Note: the PDK is modified. The flow below ran on IHP SG13G2 with a modified .lib file, in which the cells' delays, pin capacitances and power were randomly rescaled. The results are therefore not those of the original IHP SG13G2. The other PDK files (.lef, .gds, wire RC) are unchanged.

--- config.mk ---
export PLATFORM = ihp-sg13g2
export DESIGN_NAME = fafc_otw_driver
export DESIGN_NICKNAME = d
export VERILOG_FILES = /design/src/rtl/fafc_otw_driver_pkg.sv /design/src/rtl/fafc_otw_driver_therm_dec.sv /design/src/rtl/fafc_otw_driver.sv
export SDC_FILE = /design/constraint.sdc
export NUM_CORES = 1
export LEC_CHECK = 0
export ABC_AREA = 0
export BUFFER_PORTS_ARGS = -buffer_cell sg13g2_buf_2
export CELL_PAD_IN_SITES_DETAIL_PLACEMENT = 2
export CELL_PAD_IN_SITES_GLOBAL_PLACEMENT = 2
export CORE_MARGIN = 22
export CORE_UTILIZATION = 36
export DETAILED_ROUTE_END_ITERATION = 16
export LIB_FILES = /design/modified/sg13g2_stdcell_typ_1p20V_25C.lib
export PLACE_DENSITY_LB_ADDON = 0.1
export SLEW_MARGIN = 20
export SYNTH_ARGS = -nofsm -noshare
export SYNTH_HDL_FRONTEND = slang
export SYNTH_SLANG_ARGS = --single-unit
--- constraint.sdc ---
create_clock -name REF -period 4.04 [get_ports REF]
set_input_delay 0.808 -clock REF [delete_from_list [all_inputs] [get_ports REF]]
set_output_delay 0.808 -clock REF [all_outputs]
set_load 0.005 [all_outputs]
--- src/rtl/fafc_otw_driver_pkg.sv ---
// Shared constants and state encoding for the FAFC oscillator-tuning-word driver.
package fafc_otw_driver_pkg;
   localparam int TH_BITS  = 4;
   localparam int BIN_BITS = 5;
   localparam int OTW_L    = TH_BITS + BIN_BITS;

   localparam logic [OTW_L-1:0] OTW_MID   = 9'd256;
   localparam logic [OTW_L-1:0] SLEW_STEP = 9'd32;

   typedef enum logic [1:0] {
      IDLE,
      SLEW,
      SETTLE,
      HOLD
   } otw_state_t;
endpackage

--- src/rtl/fafc_otw_driver_therm_dec.sv ---
// Combinational binary-to-thermometer decoder for the unit capacitor cells.
module otw_therm_dec #(
   parameter int TH_BITS = fafc_otw_driver_pkg::TH_BITS
) (
   input  logic [TH_BITS-1:0]        i_code,
   output logic [(1<<TH_BITS)-2:0]   o_therm
);
   genvar gi;
   generate
      for (gi = 0; gi < (1 << TH_BITS) - 1; gi++) begin : g_cell
         assign o_therm[gi] = (i_code > TH_BITS'(gi));
      end
   endgenerate
endmodule

--- src/rtl/fafc_otw_driver.sv ---
// Applies the FAFC tuning word to the segmented DCO capacitor bank, slewing
// one thermometer cell per REF cycle and reporting when the bank has settled.
module fafc_otw_driver #(
   parameter int TH_BITS  = fafc_otw_driver_pkg::TH_BITS,
   parameter int BIN_BITS = fafc_otw_driver_pkg::BIN_BITS,
   parameter int SETTLE_W = 5
) (
   input  logic                         REF,
   input  logic                         SPI_ARST,
   input  logic                         SPI_OTWDRV_EN,
   input  logic [TH_BITS+BIN_BITS-1:0]  OTW_IN,
   input  logic                         OTW_LOAD,
   input  logic                         FREQLOCK,
   input  logic [SETTLE_W-1:0]          SPI_SETTLE_CYC,
   output logic [(1<<TH_BITS)-2:0]      CAPTH_P,
   output logic [(1<<TH_BITS)-2:0]      CAPTH_N,
   output logic [BIN_BITS-1:0]          CAPBIN_P,
   output logic [BIN_BITS-1:0]          CAPBIN_N,
   output logic [TH_BITS+BIN_BITS-1:0]  OTW_APPLIED,
   output logic                         OTW_BUSY,
   output logic                         OTW_SETTLED
);
   import fafc_otw_driver_pkg::*;

   localparam int L_W     = TH_BITS + BIN_BITS;
   localparam int L_CELLS = (1 << TH_BITS) - 1;
   localparam logic [L_W-1:0]        L_MID    = L_W'(OTW_MID);
   localparam logic [L_W-1:0]        L_STEP   = L_W'(SLEW_STEP);
   localparam logic signed [L_W:0]   L_STEP_S = $signed({1'b0, L_STEP});
   localparam logic [L_CELLS-1:0]    L_TH_MID = L_CELLS'((1 << (1 << (TH_BITS - 1))) - 1);

   otw_state_t          r_state;
   otw_state_t          w_state_next;
   logic [L_W-1:0]      r_applied;
   logic [L_W-1:0]      r_target;
   logic [L_W-1:0]      w_applied_next;
   logic [L_W-1:0]      w_target_next;
   logic [SETTLE_W-1:0] r_cnt;
   logic [SETTLE_W-1:0] w_cnt_next;
   logic signed [L_W:0] w_d;
   logic                w_close;
   logic                w_load;
   logic [L_CELLS-1:0]  w_therm;

   assign w_load  = OTW_LOAD & ~FREQLOCK;
   // One extra bit keeps the difference signed over the full code range.
   assign w_d     = $signed({1'b0, r_target}) - $signed({1'b0, r_applied});
   assign w_close = (w_d <= L_STEP_S) && (w_d >= -L_STEP_S);

   always_comb begin
      w_applied_next = r_applied;
      w_target_next  = r_target;
      w_state_next   = r_state;
      w_cnt_next     = r_cnt;
      if (!SPI_OTWDRV_EN) begin
         w_applied_next = L_MID;
         w_target_next  = L_MID;
         w_state_next   = IDLE;
         w_cnt_next     = '0;
      end else if (w_load) begin
         // Capture edge leaves the bank alone; stepping resumes from applied.
         w_target_next = OTW_IN;
         w_state_next  = SLEW;
         w_cnt_next    = '0;
      end else begin
         case (r_state)
            SLEW: begin
               if (w_close) begin
                  w_applied_next = r_target;
                  w_state_next   = SETTLE;
                  w_cnt_next     = SPI_SETTLE_CYC;
               end else if (w_d[L_W]) begin
                  w_applied_next = r_applied - L_STEP;
               end else begin
                  w_applied_next = r_applied + L_STEP;
               end
            end
            SETTLE: begin
               if (r_cnt != '0) begin
                  w_cnt_next = r_cnt - SETTLE_W'(1);
               end else begin
                  w_state_next = HOLD;
               end
            end
            default: ;
         endcase
      end
   end

   otw_therm_dec #(.TH_BITS(TH_BITS)) u_therm (
      .i_code  (w_applied_next[L_W-1:BIN_BITS]),
      .o_therm (w_therm)
   );

   always_ff @(posedge REF or posedge SPI_ARST) begin
      if (SPI_ARST) begin
         r_applied   <= L_MID;
         r_target    <= L_MID;
         r_state     <= IDLE;
         r_cnt       <= '0;
         CAPTH_P     <= L_TH_MID;
         CAPTH_N     <= ~L_TH_MID;
         CAPBIN_P    <= L_MID[BIN_BITS-1:0];
         CAPBIN_N    <= ~L_MID[BIN_BITS-1:0];
         OTW_BUSY    <= 1'b0;
         OTW_SETTLED <= 1'b0;
      end else begin
         r_applied   <= w_applied_next;
         r_target    <= w_target_next;
         r_state     <= w_state_next;
         r_cnt       <= w_cnt_next;
         CAPTH_P     <= w_therm;
         CAPTH_N     <= ~w_therm;
         CAPBIN_P    <= w_applied_next[BIN_BITS-1:0];
         CAPBIN_N    <= ~w_applied_next[BIN_BITS-1:0];
         OTW_BUSY    <= (w_state_next == SLEW) || (w_state_next == SETTLE);
         OTW_SETTLED <= (w_state_next == HOLD);
      end
   end

   assign OTW_APPLIED = r_applied;
endmodule
--- ihp-sg13g2_excerpts/config.mk ---
# Excerpt of ihp-sg13g2/config.mk
# The design's config.mk overrides what is set with ?=.
export DONT_USE_CELLS += \
sg13g2_lgcp_1 \
sg13g2_sighold \
sg13g2_slgcp_1 \
sg13g2_dfrbp_2
export CORE_MARGIN ?= 17.5
export PLACE_DENSITY ?= 0.65
export MIN_ROUTING_LAYER    ?= Metal2
export MAX_ROUTING_LAYER    ?= Metal5
--- ihp-sg13g2_excerpts/tech.lef ---
# Excerpt of ihp-sg13g2/lef/sg13g2_tech.lef
LAYER Metal1
  TYPE ROUTING ;
  DIRECTION HORIZONTAL ;
  PITCH 0.42 ;
  WIDTH 0.16 ;
END Metal1
LAYER Metal2
  TYPE ROUTING ;
  DIRECTION VERTICAL ;
  PITCH 0.48 ;
  WIDTH 0.20 ;
END Metal2
LAYER Metal3
  TYPE ROUTING ;
  DIRECTION HORIZONTAL ;
  PITCH 0.42 ;
  WIDTH 0.20 ;
END Metal3
LAYER Metal4
  TYPE ROUTING ;
  DIRECTION VERTICAL ;
  PITCH 0.48 ;
  WIDTH 0.20 ;
END Metal4
LAYER Metal5
  TYPE ROUTING ;
  DIRECTION HORIZONTAL ;
  PITCH 0.42 ;
  WIDTH 0.20 ;
END Metal5
# Excerpt of ihp-sg13g2/lef/sg13g2_stdcell.lef
SITE CoreSite
  CLASS CORE ;
  SIZE 0.48 BY 3.78 ;
END CoreSite
--- ihp-sg13g2_excerpts/setRC.tcl ---
# Excerpt of ihp-sg13g2/setRC.tcl
# kohm/um and pF/um, for estimates until the routed wires are extracted.
set_layer_rc -layer Metal2 -resistance 2.53519E-03 -capacitance 1.69121E-04
set_layer_rc -layer Metal3 -resistance 1.54329E-03 -capacitance 1.82832E-04
set_layer_rc -layer Metal4 -resistance 6.31424E-04 -capacitance 1.66454E-04
set_layer_rc -layer Metal5 -resistance 6.84051E-04 -capacitance 8.57431E-05
set_wire_rc -signal -resistance 2.07259E-03 -capacitance 1.73072E-04
set_wire_rc -clock -resistance 2.48603E-03 -capacitance 1.44812E-04
--- ihp-sg13g2_excerpts/modified/cells.lib ---
/* Modified .lib (not the original IHP SG13G2 values) */
/* Excerpt of the modified library that the flow read. It holds, for a selection of cell families,
   the type with the most instances after synthesis. It also covers part of the worst setup path
   after synthesis. Delay tables are given for some arcs of that path, cut to the rows and columns
   near its slews and loads. Where several tables fit an arc's edges, the slowest sets its delay;
   tables that set no delay on this path are left out. The other tables are samples, cut to their
   first index points. Everything else is left out. */
/* /design/modified/sg13g2_stdcell_typ_1p20V_25C.lib (modified) */
library (sg13g2_stdcell_typ_1p20V_25C) {
  delay_model : table_lookup;
  capacitive_load_unit (1,pf);
  leakage_power_unit : "1pW";
  time_unit : "1ns";
  voltage_unit : "1V";
  nom_voltage : 1.2;
  power_lut_template (POWER_7x7ds1) {
    variable_1 : input_transition_time;
    variable_2 : total_output_net_capacitance;
  }
  lu_table_template (TIMING_DELAY_7x7ds1) {
    variable_1 : input_net_transition;
    variable_2 : total_output_net_capacitance;
  }
  power_lut_template (passive_POWER_7x1ds1) {
    variable_1 : input_transition_time;
  }
  cell (sg13g2_a21oi_1) {
    area : 9.072;
    cell_leakage_power : 76.6996;
    pin (Y) {
      direction : "output";
      function : "!((A1*A2)+B1)";
      internal_power () {
        related_pin : "B1";
        rise_power (POWER_7x7ds1) {
          index_1 ("0.0186, 0.0966");
          index_2 ("0.001, 0.0234, 0.039");
          values ( \
            "0.00174178, 0.0020893, 0.00205724", \
            "0.00169561, 0.00189601, 0.00193331" \
          );
        }
      }
    }
    pin (A1) {
      direction : "input";
      capacitance : 0.00322489;
    }
    pin (A2) {
      direction : "input";
      capacitance : 0.00326295;
    }
    pin (B1) {
      direction : "input";
      capacitance : 0.00307977;
    }
  }
  cell (sg13g2_a221oi_1) {
    area : 14.5152;
    pin (Y) {
      direction : "output";
      function : "!((A1*A2)+(B1*B2)+C1)";
      timing () {
        related_pin : "B2";
        timing_sense : negative_unate;
        timing_type : combinational;
        when : "(A1 * !A2 * B1 * !C1)";
        cell_rise (TIMING_DELAY_7x7ds1) {
          index_1 ("0.0186, 0.0966, 0.174");
          index_2 ("0.001, 0.0234, 0.039, 0.0648");
          values ( \
            "0.132023, 0.377487, 0.546308, 0.825073", \
            "0.167608, 0.415236, 0.584466, 0.863964", \
            "0.193711, 0.448139, 0.617576, 0.8967" \
          );
        }
      }
    }
    pin (A1) {
      direction : "input";
      capacitance : 0.00317421;
    }
    pin (A2) {
      direction : "input";
      capacitance : 0.00321264;
    }
    pin (B1) {
      direction : "input";
      capacitance : 0.00312925;
    }
    pin (B2) {
      direction : "input";
      capacitance : 0.00323203;
    }
    pin (C1) {
      direction : "input";
      capacitance : 0.00305581;
    }
  }
  cell (sg13g2_and2_1) {
    area : 9.072;
    cell_leakage_power : 55.044;
    pin (X) {
      direction : "output";
      function : "(A*B)";
      timing () {
        related_pin : "B";
        timing_sense : positive_unate;
        timing_type : combinational;
        cell_fall (TIMING_DELAY_7x7ds1) {
          index_1 ("0.0966, 0.174");
          index_2 ("0.001, 0.0234");
          values ( \
            "0.105155, 0.167418", \
            "0.130531, 0.19425" \
          );
        }
      }
      internal_power () {
        related_pin : "B";
        rise_power (POWER_7x7ds1) {
          index_1 ("0.0186, 0.0966, 0.174");
          index_2 ("0.001, 0.0234, 0.039");
          values ( \
            "0.00532401, 0.00559822, 0.00559982", \
            "0.00515604, 0.00540151, 0.00546714", \
            "0.00512544, 0.00533006, 0.00535374" \
          );
        }
      }
    }
    pin (A) {
      direction : "input";
      capacitance : 0.00266969;
    }
    pin (B) {
      direction : "input";
      capacitance : 0.00266293;
    }
  }
  cell (sg13g2_buf_1) {
    area : 7.2576;
    cell_leakage_power : 47.4363;
    pin (X) {
      direction : "output";
      function : "A";
    }
    pin (A) {
      direction : "input";
      capacitance : 0.00212759;
    }
  }
  cell (sg13g2_buf_2) {
    area : 9.072;
    pin (X) {
      direction : "output";
      function : "A";
      timing () {
        related_pin : "A";
        timing_sense : positive_unate;
        timing_type : combinational;
        cell_fall (TIMING_DELAY_7x7ds1) {
          index_1 ("0.0966, 0.174, 0.3294");
          index_2 ("0.001, 0.0468, 0.078");
          values ( \
            "0.162539, 0.267449, 0.326271", \
            "0.202374, 0.310465, 0.369543", \
            "0.258573, 0.374609, 0.43359" \
          );
        }
      }
    }
    pin (A) {
      direction : "input";
      capacitance : 0.0024621;
    }
  }
  cell (sg13g2_dfrbpq_1) {
    area : 48.9888;
    cell_leakage_power : 214.417;
    pin (Q) {
      direction : "output";
      function : "IQ";
      timing () {
        related_pin : "CLK";
        timing_sense : non_unate;
        timing_type : rising_edge;
        cell_rise (TIMING_DELAY_7x7ds1) {
          index_1 ("0.0186, 0.0966, 0.174");
          index_2 ("0.0234, 0.039");
          values ( \
            "0.378861, 0.452931", \
            "0.44409, 0.518359", \
            "0.487777, 0.562027" \
          );
        }
      }
    }
    pin (CLK) {
      direction : "input";
      capacitance : 0.00340671;
      internal_power () {
        rise_power (passive_POWER_7x1ds1) {
          index_1 ("0.0186, 0.0966");
          values ( \
            "0.00706995, 0.00682272" \
          );
        }
      }
    }
    pin (D) {
      direction : "input";
      capacitance : 0.00174613;
    }
    pin (RESET_B) {
      direction : "input";
      capacitance : 0.00625659;
    }
    ff (IQ,IQN) {
      clear : "RESET_B'";
      clocked_on : "CLK";
      next_state : "D";
    }
  }
  cell (sg13g2_inv_1) {
    area : 5.4432;
    cell_leakage_power : 27.0914;
    pin (Y) {
      direction : "output";
      function : "!(A)";
      timing () {
        related_pin : "A";
        timing_sense : negative_unate;
        timing_type : combinational;
        cell_rise (TIMING_DELAY_7x7ds1) {
          index_1 ("0.0186, 0.0966, 0.174");
          index_2 ("0.001, 0.0234, 0.039");
          values ( \
            "0.0213873, 0.0882928, 0.133262", \
            "0.0414267, 0.132474, 0.179236", \
            "0.0514377, 0.167471, 0.219686" \
          );
        }
      }
    }
    pin (A) {
      direction : "input";
      capacitance : 0.00375636;
    }
  }
  cell (sg13g2_mux2_1) {
    area : 18.144;
    cell_leakage_power : 179.827;
    pin (X) {
      direction : "output";
      function : "(!S*A0)+(S*A1)";
      timing () {
        related_pin : "A0";
        timing_sense : positive_unate;
        timing_type : combinational;
        cell_rise (TIMING_DELAY_7x7ds1) {
          index_1 ("0.0186, 0.0966, 0.174");
          index_2 ("0.001, 0.0234");
          values ( \
            "0.12442, 0.235637", \
            "0.180349, 0.29209", \
            "0.218408, 0.331555" \
          );
        }
      }
    }
    pin (A0) {
      direction : "input";
      capacitance : 0.00322544;
    }
    pin (A1) {
      direction : "input";
      capacitance : 0.00334615;
    }
    pin (S) {
      direction : "input";
      capacitance : 0.00585836;
    }
  }
  cell (sg13g2_nand2_1) {
    area : 7.2576;
    cell_leakage_power : 46.31;
    pin (Y) {
      direction : "output";
      function : "!(A*B)";
    }
    pin (A) {
      direction : "input";
      capacitance : 0.00282821;
    }
    pin (B) {
      direction : "input";
      capacitance : 0.00291856;
    }
  }
  cell (sg13g2_nand4_1) {
    area : 10.8864;
    pin (Y) {
      direction : "output";
      function : "!(A*B*C*D)";
      timing () {
        related_pin : "A";
        timing_sense : negative_unate;
        timing_type : combinational;
        cell_fall (TIMING_DELAY_7x7ds1) {
          index_1 ("0.0966, 0.174");
          index_2 ("0.001, 0.0234");
          values ( \
            "0.0966092, 0.312621", \
            "0.117975, 0.351184" \
          );
        }
      }
    }
    pin (A) {
      direction : "input";
      capacitance : 0.00281361;
    }
    pin (B) {
      direction : "input";
      capacitance : 0.00295013;
    }
    pin (C) {
      direction : "input";
      capacitance : 0.00296849;
    }
    pin (D) {
      direction : "input";
      capacitance : 0.00293935;
    }
  }
  cell (sg13g2_nor2_1) {
    area : 7.2576;
    cell_leakage_power : 44.7787;
    pin (Y) {
      direction : "output";
      function : "!(A+B)";
      timing () {
        related_pin : "A";
        timing_sense : negative_unate;
        timing_type : combinational;
        cell_fall (TIMING_DELAY_7x7ds1) {
          index_1 ("0.0966, 0.174");
          index_2 ("0.001, 0.0234");
          values ( \
            "0.0828131, 0.198428", \
            "0.107086, 0.255418" \
          );
        }
      }
    }
    pin (A) {
      direction : "input";
      capacitance : 0.00340556;
    }
    pin (B) {
      direction : "input";
      capacitance : 0.00326935;
    }
  }
  cell (sg13g2_o21ai_1) {
    area : 9.072;
    cell_leakage_power : 68.3856;
    pin (Y) {
      direction : "output";
      function : "!((A1+A2)*B1)";
      timing () {
        related_pin : "A2";
        timing_sense : negative_unate;
        timing_type : combinational;
        cell_fall (TIMING_DELAY_7x7ds1) {
          index_1 ("0.0966, 0.174, 0.3294");
          index_2 ("0.001, 0.0234");
          values ( \
            "0.0750787, 0.202489", \
            "0.0903256, 0.237182", \
            "0.108362, 0.293051" \
          );
        }
      }
    }
    pin (A1) {
      direction : "input";
      capacitance : 0.00354013;
    }
    pin (A2) {
      direction : "input";
      capacitance : 0.00350763;
    }
    pin (B1) {
      direction : "input";
      capacitance : 0.00337011;
    }
  }
  cell (sg13g2_or4_1) {
    area : 14.5152;
    cell_leakage_power : 94.3228;
    pin (X) {
      direction : "output";
      function : "(A+B+C+D)";
      timing () {
        related_pin : "A";
        timing_sense : positive_unate;
        timing_type : combinational;
        cell_rise (TIMING_DELAY_7x7ds1) {
          index_1 ("0.0186, 0.0966");
          index_2 ("0.001, 0.0234");
          values ( \
            "0.086464, 0.175604", \
            "0.141606, 0.230551" \
          );
        }
      }
    }
    pin (A) {
      direction : "input";
      capacitance : 0.00367475;
    }
    pin (B) {
      direction : "input";
      capacitance : 0.00354595;
    }
    pin (C) {
      direction : "input";
      capacitance : 0.00349943;
    }
    pin (D) {
      direction : "input";
      capacitance : 0.00338285;
    }
  }
  cell (sg13g2_xnor2_1) {
    area : 14.5152;
    cell_leakage_power : 72.0638;
    pin (Y) {
      direction : "output";
      function : "!(A^B)";
      timing () {
        related_pin : "A";
        timing_sense : positive_unate;
        timing_type : combinational;
        when : "B";
        cell_fall (TIMING_DELAY_7x7ds1) {
          index_1 ("0.0186, 0.0966");
          index_2 ("0.001, 0.0234");
          values ( \
            "0.113909, 0.26872", \
            "0.170774, 0.32591" \
          );
        }
      }
    }
    pin (A) {
      direction : "input";
      capacitance : 0.00640884;
    }
    pin (B) {
      direction : "input";
      capacitance : 0.00580067;
    }
  }
}
Results with the modified .lib:
# After elaboration in Yosys (flattened, before gate mapping)
# Index checks and enable logic that the tools add are counted.
[totals]
input_bits = 19
latch_bits = 0
word_cells = 65
n_memories = 0
ff_bits = 67
mem_bits_ro = 0
output_inout_bits = 51
ramBits = 0
[classes]
add_sub_neg = 4
n_shift = 0
order_cmp = 17
bitwise = 4
reduce_logical = 4
muxes = 17
n_mul = 0
n_eq_ne = 9
div_mod_pow = 0
[ops]
columns = ["cell", "n"]
rows = [
  ["$mux 9", 7],
  ["$gt 4x4->1 const B", 7],
  ["$mux 5", 4],
  ["$gt 4x3->1 const B", 4],
  ["$not 15->15", 1],
  ["$ge 10x6->1 const B", 1],
  ["$le 10x7->1 const B", 1],
  ["$pmux 5 s2", 1],
  ["$sub 9x9->10", 1],
  ["$add 9x6->9 const B", 1],
  ["$sub 9x6->9 const B", 1],
  ["$gt 4x1->1 const B", 2],
  ["$gt 4x2->1 const B", 2],
  ["$mux 2", 4],
  ["$ne 4x4->1 const B", 2],
  ["$eq 2x2->1 const B", 3],
  ["$not 5->5", 1],
  ["$reduce_bool 5->1", 1],
  ["$sub 5x1->5 const B", 1],
  ["$eq 2x1->1 const B", 2],
  ["$ne 4x1->1 const B", 1],
  ["$pmux 2 s2", 1],
  ["$reduce_and 3->1", 1],
  ["$ne 2x1->1 const B", 1],
  ["other kinds (4)", 4],
]

# Depth between registers and ports, before layout
[logic_depth]
ltp_word = 9
depth_mapped = 15
depth_no_buf = 12

# Hierarchy
# A second synthesis with hierarchy kept.
[unflattened]
hier_cells = 359
area_unflattened_um2 = 5688.0
[modules_own_cells]
columns = ["module", "area_each_um2", "seq_area_each_um2", "cells_each", "instances"]
rows = [
  ["fafc_otw_driver", 5428.6, 3037.3, 333, 1],
  ["otw_therm_dec", 259.5, 0.0, 26, 1],
]

# Worst setup path before layout
# Ideal clock, no wire load.
[synth_path]
kind = "flip-flop to flip-flop"
startpoint = "register r_target[6]"
endpoint = "register CAPTH_N[2]"
path_slack_ns = 0.757
path_buffers = 2
arrival_ns = 3.046
setup_time_ns = 0.237
required_ns = 3.803
period_less_slack_ns = 3.283
path_stages_with_launch = 14
cell_sequence = "dfrbpq_1 > nor2b_2 > nor2_1 > a221oi_1 > nand4_1 > buf_4 > xnor2_1 > nor3_1 > o21ai_1 > buf_2 > and2_1 > a221oi_1 > nor2_2 > nor2_1"
[synth_between]
elab_chain_cells = 9
word_cells_on_any_way = 11
classes_between = "add/sub: 1; order compare: 3; mux: 5; bitwise: 1; reduce/logical: 1"
[synth_rtl]
columns = ["element", "line_no", "source"]
rows = [
  ["start, declared", "fafc_otw_driver.sv:35", "logic [L_W-1:0] r_target;"],
  ["start signal, assigned", "fafc_otw_driver.sv:109", "r_target <= w_target_next;"],
  ["$sub 9x9->10", "fafc_otw_driver.sv:47", "assign w_d = $signed({1'b0, r_target}) - $signed({1'b0, r_applied});"],
  ["$le 10x7->1 or $ge 10x6->1 (tied branches)", "fafc_otw_driver.sv:48", "assign w_close = (w_d <= L_STEP_S) && (w_d >= -L_STEP_S);"],
  ["$logic_and 1x1->1", "fafc_otw_driver.sv:48", ""],
  ["$mux 9 (*)", "fafc_otw_driver.sv:68", "if (w_close) begin"],
  ["$mux 9 (*)", "fafc_otw_driver.sv:66", "case (r_state)"],
  ["$mux 9 (*)", "fafc_otw_driver.sv:60", "end else if (w_load) begin"],
  ["$mux 9 (*)", "fafc_otw_driver.sv:55", "if (!SPI_OTWDRV_EN) begin"],
  ["$gt 4x2->1 (*)", "fafc_otw_driver_therm_dec.sv:11", "assign o_therm[gi] = (i_code > TH_BITS'(gi));"],
  ["$not 15->15 (*)", "fafc_otw_driver.sv:113", "CAPTH_N <= ~w_therm;"],
  ["end signal, assigned", "fafc_otw_driver.sv:102", "CAPTH_N <= ~L_TH_MID;"],
  ["end signal, assigned", "fafc_otw_driver.sv:113", ""],
  ["end, declared", "fafc_otw_driver.sv:16", "output logic [(1<<TH_BITS)-2:0] CAPTH_N,"],
]
# Mark *: on every way between the ends. The rest lies on a longest branch, timed or not.
# A chain may end at the register's enable or synchronous reset.

# Worst setup path in the final report
[layout_path]
startpoint = "register r_target[4]"
endpoint = "register r_applied[1] (netlist: OTW_APPLIED[1])"
[layout_between]
elab_chain_cells = 7
word_cells_on_any_way = 9
classes_between = "add/sub: 1; order compare: 2; mux: 5; reduce/logical: 1"
[layout_rtl]
columns = ["element", "line_no", "source"]
rows = [
  ["$sub 9x9->10 (*)", "fafc_otw_driver.sv:47", ""],
  ["$le 10x7->1 or $ge 10x6->1 (tied branches)", "fafc_otw_driver.sv:48", ""],
  ["$logic_and 1x1->1", "fafc_otw_driver.sv:48", ""],
  ["$mux 9 (*)", "fafc_otw_driver.sv:68", ""],
  ["$mux 9 (*)", "fafc_otw_driver.sv:66", ""],
  ["$mux 9 (*)", "fafc_otw_driver.sv:60", ""],
  ["$mux 9 (*)", "fafc_otw_driver.sv:55", ""],
  ["net w_applied_next[1]", "fafc_otw_driver.sv:36", "logic [L_W-1:0] w_applied_next;"],
  ["end signal, assigned", "fafc_otw_driver.sv:108", "r_applied <= w_applied_next;"],
  ["end, declared", "fafc_otw_driver.sv:34", "logic [L_W-1:0] r_applied;"],
]
# Mark *: on every way through the listed nets, which the timed path passes. The rest lies on a longest branch.

# The excerpt's cells in the synthesized netlist
[synth_cells_by_type]
columns = ["cell", "n", "area_um2"]
rows = [
  ["dfrbpq_1", 61, 2988.3],
  ["inv_1", 38, 206.8],
  ["and2_1", 36, 326.6],
  ["nor2_1", 33, 239.5],
  ["a21oi_1", 28, 254.0],
  ["o21ai_1", 26, 235.9],
  ["nand2_1", 22, 159.7],
  ["buf_1", 14, 101.6],
  ["a221oi_1", 11, 159.7],
  ["nand4_1", 9, 98.0],
  ["mux2_1", 7, 127.0],
  ["xnor2_1", 2, 29.0],
  ["buf_2", 2, 18.1],
  ["or4_1", 1, 14.5],
  ["types not in the excerpt (22)", 84, 963.3],
  ["all cells", 374, 5922.1],
]

# Slew, load and delay along the worst setup path after synthesis
# Ideal clock, no wire load.
[synth_launch]
kind = "flip-flop to flip-flop"
launch_clock_arrival_ns = 0.0000
[synth_arcs]
columns = ["cell", "pins", "edges", "in_slew_ns", "fanout", "load_pF", "arc_delay_ns"]
rows = [
  ["dfrbpq_1", "CLK->Q", "rise->rise", 0.0000, 7, 0.0246, 0.3690],
  ["nor2b_2", "B_N->Y", "rise->rise", 0.1846, 3, 0.0099, 0.2751],
  ["nor2_1", "A->Y", "rise->fall", 0.1020, 1, 0.0031, 0.0958],
  ["a221oi_1", "B1->Y", "fall->rise", 0.0595, 1, 0.0028, 0.1551],
  ["nand4_1", "A->Y", "rise->fall", 0.1315, 1, 0.0033, 0.1295],
  ["buf_4", "A->X", "fall->fall", 0.1063, 9, 0.0309, 0.2072],
  ["xnor2_1", "A->Y", "fall->fall", 0.0679, 2, 0.0068, 0.1903],
  ["nor3_1", "A->Y", "fall->rise", 0.1156, 1, 0.0037, 0.2102],
  ["o21ai_1", "A2->Y", "rise->fall", 0.1597, 5, 0.0172, 0.1913],
  ["buf_2", "A->X", "fall->fall", 0.1535, 10, 0.0288, 0.2571],
  ["and2_1", "B->X", "fall->fall", 0.0991, 1, 0.0032, 0.1120],
  ["a221oi_1", "B2->Y", "fall->rise", 0.0256, 6, 0.0283, 0.4336],
  ["nor2_2", "A->Y", "rise->fall", 0.5118, 6, 0.0186, 0.2798],
  ["nor2_1", "A->Y", "fall->rise", 0.2078, 1, 0.0017, 0.1403],
]
[synth_capture]
arrival_ns = 3.0461
required_ns = 3.8027
path_slack_ns = 0.7566

Results with the modified .lib:
==> summary.txt <==
Critical path
  – Worst setup SP type: flop
  – Crit path max fanout: 8
  – WP data required: 4.43 ns
  – Worst reg-to-reg setup slack: ~0.27 ns
  – Slowest cell on crit path: dfrbpq_1
  – Launch point of the worst reg-to-reg path: r_target[4]
  – Bufs and invs on worst path: 3
  – Worst setup EP type: flop
  – CP Cell Sequence: nand2b_1 -> a21oi_1 -> a221oi_1 -> nand4_1 -> buf_1 -> or2_2 -> a221oi_1 -> o21ai_1 -> buf_8 -> a21oi_2 -> buf_1 -> mux2_2 -> and2_1
  – RR Endpoint: OTW_APPLIED[1]
  – Worst R2R Path Depth: 13
  – Critical path arrival: between 4 and 5 ns
  – Critical path's largest stage delay: between 0.4 and 0.5 ns
  – Setup CP Type: reg2reg
  – Kind of cell adding the most delay to the critical path: compound AO/OA/AOI/OAI gates

Logic synthesis
  – Post-synth top cells: dfrbpq_1 (61), inv_1 (38), and2_1 (36)
  – Total of warnings raised by yosys: 1
  – Synthesized area per cell: 15.8 µm²
  – Share of the synthesized area in the top cell type: approximately half
  – Post-synthesis sequential area ratio: between 50% and 60%
  – Most frequent cell after synthesis: dfrbpq_1
  – Syn Nets: between 300 and 400
  – Mapped Cells: between 300 and 400
  – Post-synthesis cell area: 5920 µm²
  – Synth cell types: 36
  – Dominant synthesized flop cell: dfrbpq_1
  – Synth top area cells: dfrbpq_1 (50%), and2_1 (5.5%), a21oi_1 (4.3%)
  – Yosys reg bits: 61
  – Leading area contributor after synthesis: dfrbpq_1

Die
  – Site Rows: 33
  – Die width: 172 µm
  – Die area: a little under 30,000 µm²
  – Core Area: approximately 16,000 µm²
  – Initial Utilization: 37.0%
  – IO Pins: 70
  – Die Y-Extent: between 150 and 200 µm
  – Tapcells: 0

Global route
  – Number of global-route vias before repair: between 3k and 4k
  – GRT Overall Usage: between 6 and 7%
  – Initial antenna violation count: 0
  – Total gr overflow: 0
  – Largest net degree at the start of global routing: 17
  – Global-route wire length before repair: ~22 mm

Power and ir drop
  – Pint: slightly above 900 µW
  – PwrDens: slightly below 200 nW/µm²
  – Net Sw Frac: about a third
  – Sequential power share: between 40% and 50%
  – Leakage power: between 200 and 250 nW
  – Clock power frac: approximately a quarter
  – Total Power: ~1.4 mW
  – P_sw: slightly below 500 µW
  – Worst vdd ir: between 3000 and 4000 µV
  – Combinational share of power: 29.2%

Layout
  – Layout cell share with drive strength beyond 1: a little under a quarter
  – Fin cells: ~500
  – Util after Layout: 44.8%
  – Finished Cell Area: slightly above 7000 µm²
  – FILL cells: about 1.0k
  – Area Growth Syn to Fin: 20.8%
  – N_diodes: 0
  – Final #Nets: 504

Min path
  – Hold Path Origin: OTW_IN[8]
  – Hold Path Depth: 3
  – Worst Hold End: r_target[8]
  – Min-Delay Path Class: in2reg

Placed design
  – Post-DP Area: between 6000 and 7000 µm²
  – GPL Wtd Cong: between 0.5 and 0.6
  – DP Wirelength: ~11 mm
  – DP Cell Count: ~450
  – Port Buffers: just under 70

Detailed routing
  – DR vias: approximately 2.8k
  – Wirelength per Cell: around 29 µm
  – Final ANT Viol Nets: 0
  – DRT iter0 DRCs: between 100 and 150
  – DRT Pass-1 Iters: 4
  – Residual DRC: 0
  – DR vias/cell: slightly below 6
  – Final WL: 14.1 mm

Clock tree
  – Worst-skew pair later-pin latency: slightly below 0.6 ns
  – H-tree lvl count: 4
  – CTS tree: built
  – Worst-path clk slew: around 0.070 ns
  – Clock sink count: between 60 and 70
  – Root Buffer: buf_4
  – CTS Buf Count: 17
  – Clk buf depth: 2

STA
  – F_max: about 270 MHz
  – Final Hold Fails: 0
  – Hold_ws: 0.517 ns
  – Clk_skew: 0.00877 ns
  – Fin crit period: between 3 and 4 ns
  – Finish-stage setup viols: 0
  – Pin slew with the least headroom to its limit: about 0.48 ns
  – Final period util: between 90% and 100%
  – Max-fanout violation count: 1
  – Max transition margin: between 80% and 90%
  – Final Max Slew Viols: 0

Outcome
  – Violated checks: max-fanout violations
  – Status: finished, violations left

Job
  – Max cap viols: 0
## cells by family (layout without fill, tap and decap cells)
kind of cell,count (synthesis),count (layout),synth area share [%]
and+or+nand+nor,163,163,25.1
DFF,61,61,50.5
buffers and inverters,60,172,7.02
xor gates and xnor gates,4,4,0.980
muxes,10,10,3.16
AOI/OAI and AO/OA,76,76,13.3
## power by group through the flow
stage	Clock, mW	Combinational, mW	Sequential, mW
floorplan	0	0.259	0.626
global placement	0	0.380	0.635
detailed placement	0	0.393	0.636
CTS	0.383	0.398	0.625
global route	0.409	0.469	0.630
finish	0.374	0.412	0.625
## cell type report
type	instances	area, µm²	area share (%)
clock buffer	20	435	6.09
inverter	39	214	2.99
multi-input combinational	253	2520	35.3
sequential	61	2990	41.8
timing repair buffer	113	989	13.8
## placed cells by master (no fill, tap or decap), drive strengths merged, types with 6 or more instances in the layout
| master | count |
|---|---|
| a221oi | 11 |
| and3 | 6 |
| nor2b | 15 |
| nand4 | 9 |
| nor2 | 34 |
| nand2b | 16 |
| nor3 | 7 |
| and2 | 36 |
| mux2 | 10 |
| inv | 39 |
| buf | 133 |
| a21oi | 31 |
| nand3 | 6 |
| nand2 | 23 |
| dfrbpq | 61 |
| o21ai | 26 |
## repair_timing
item                                    CTS  global route
gates resized for setup                   0             7
pin swaps                                 1             4
hold buffers                              0             0
endpoints found under the setup margin    1            38
setup buffers                             2            12
## sequential cells by signal, summed over array words and instances (netlist names)
name	cells
r_cnt	5
r_target	9
OTW_APPLIED	8
CAPBIN_N	5
OTW_BUSY	1
OTW_SETTLED	1
CAPTH_N	15
r_state	2
CAPTH_P	15
## stage by stage
step           TNS [ns]  worst slack, ns
2_1_floorplan         0            0.757
3_3_place_gp          0            0.258
3_5_place_dp          0           0.0332
4_1_cts               0            0.131
5_1_grt          -0.846          -0.0806
6_report              0            0.268
## per-layer routing
metal / share of wire (%) / wire length [µm] / vias up / GRT usage, %
Metal2: 57 / 8050 / 1287 / 17.5
Metal3: 42 / 5920 / 22 / 10.1
Metal5: 0 / 0 / - / 0
Metal4: 0.79 / 111 / 0 / 0
Metal1: - / - / 1520 / -
## how the worst max path moves through the flow
stage | start | endpoint | cells after the start
after floorplan | r_target[6] | CAPTH_N[2] | 13
after global placement | r_target[6] | CAPTH_P[1] | 14
after detailed placement | r_target[4] | CAPTH_N[2] | 14
after CTS | OTW_APPLIED[2] | CAPTH_P[2] | 14
after global routing | r_target[2] | CAPTH_P[14] | 15
final | r_target[4] | OTW_APPLIED[1] | 13
## worst min-delay path: stages
cell and delay (ns):
buf_2 0.09, a21oi_1 0.07, and2_1 0.08
Note: power is estimated with default switching activity, not from simulation.
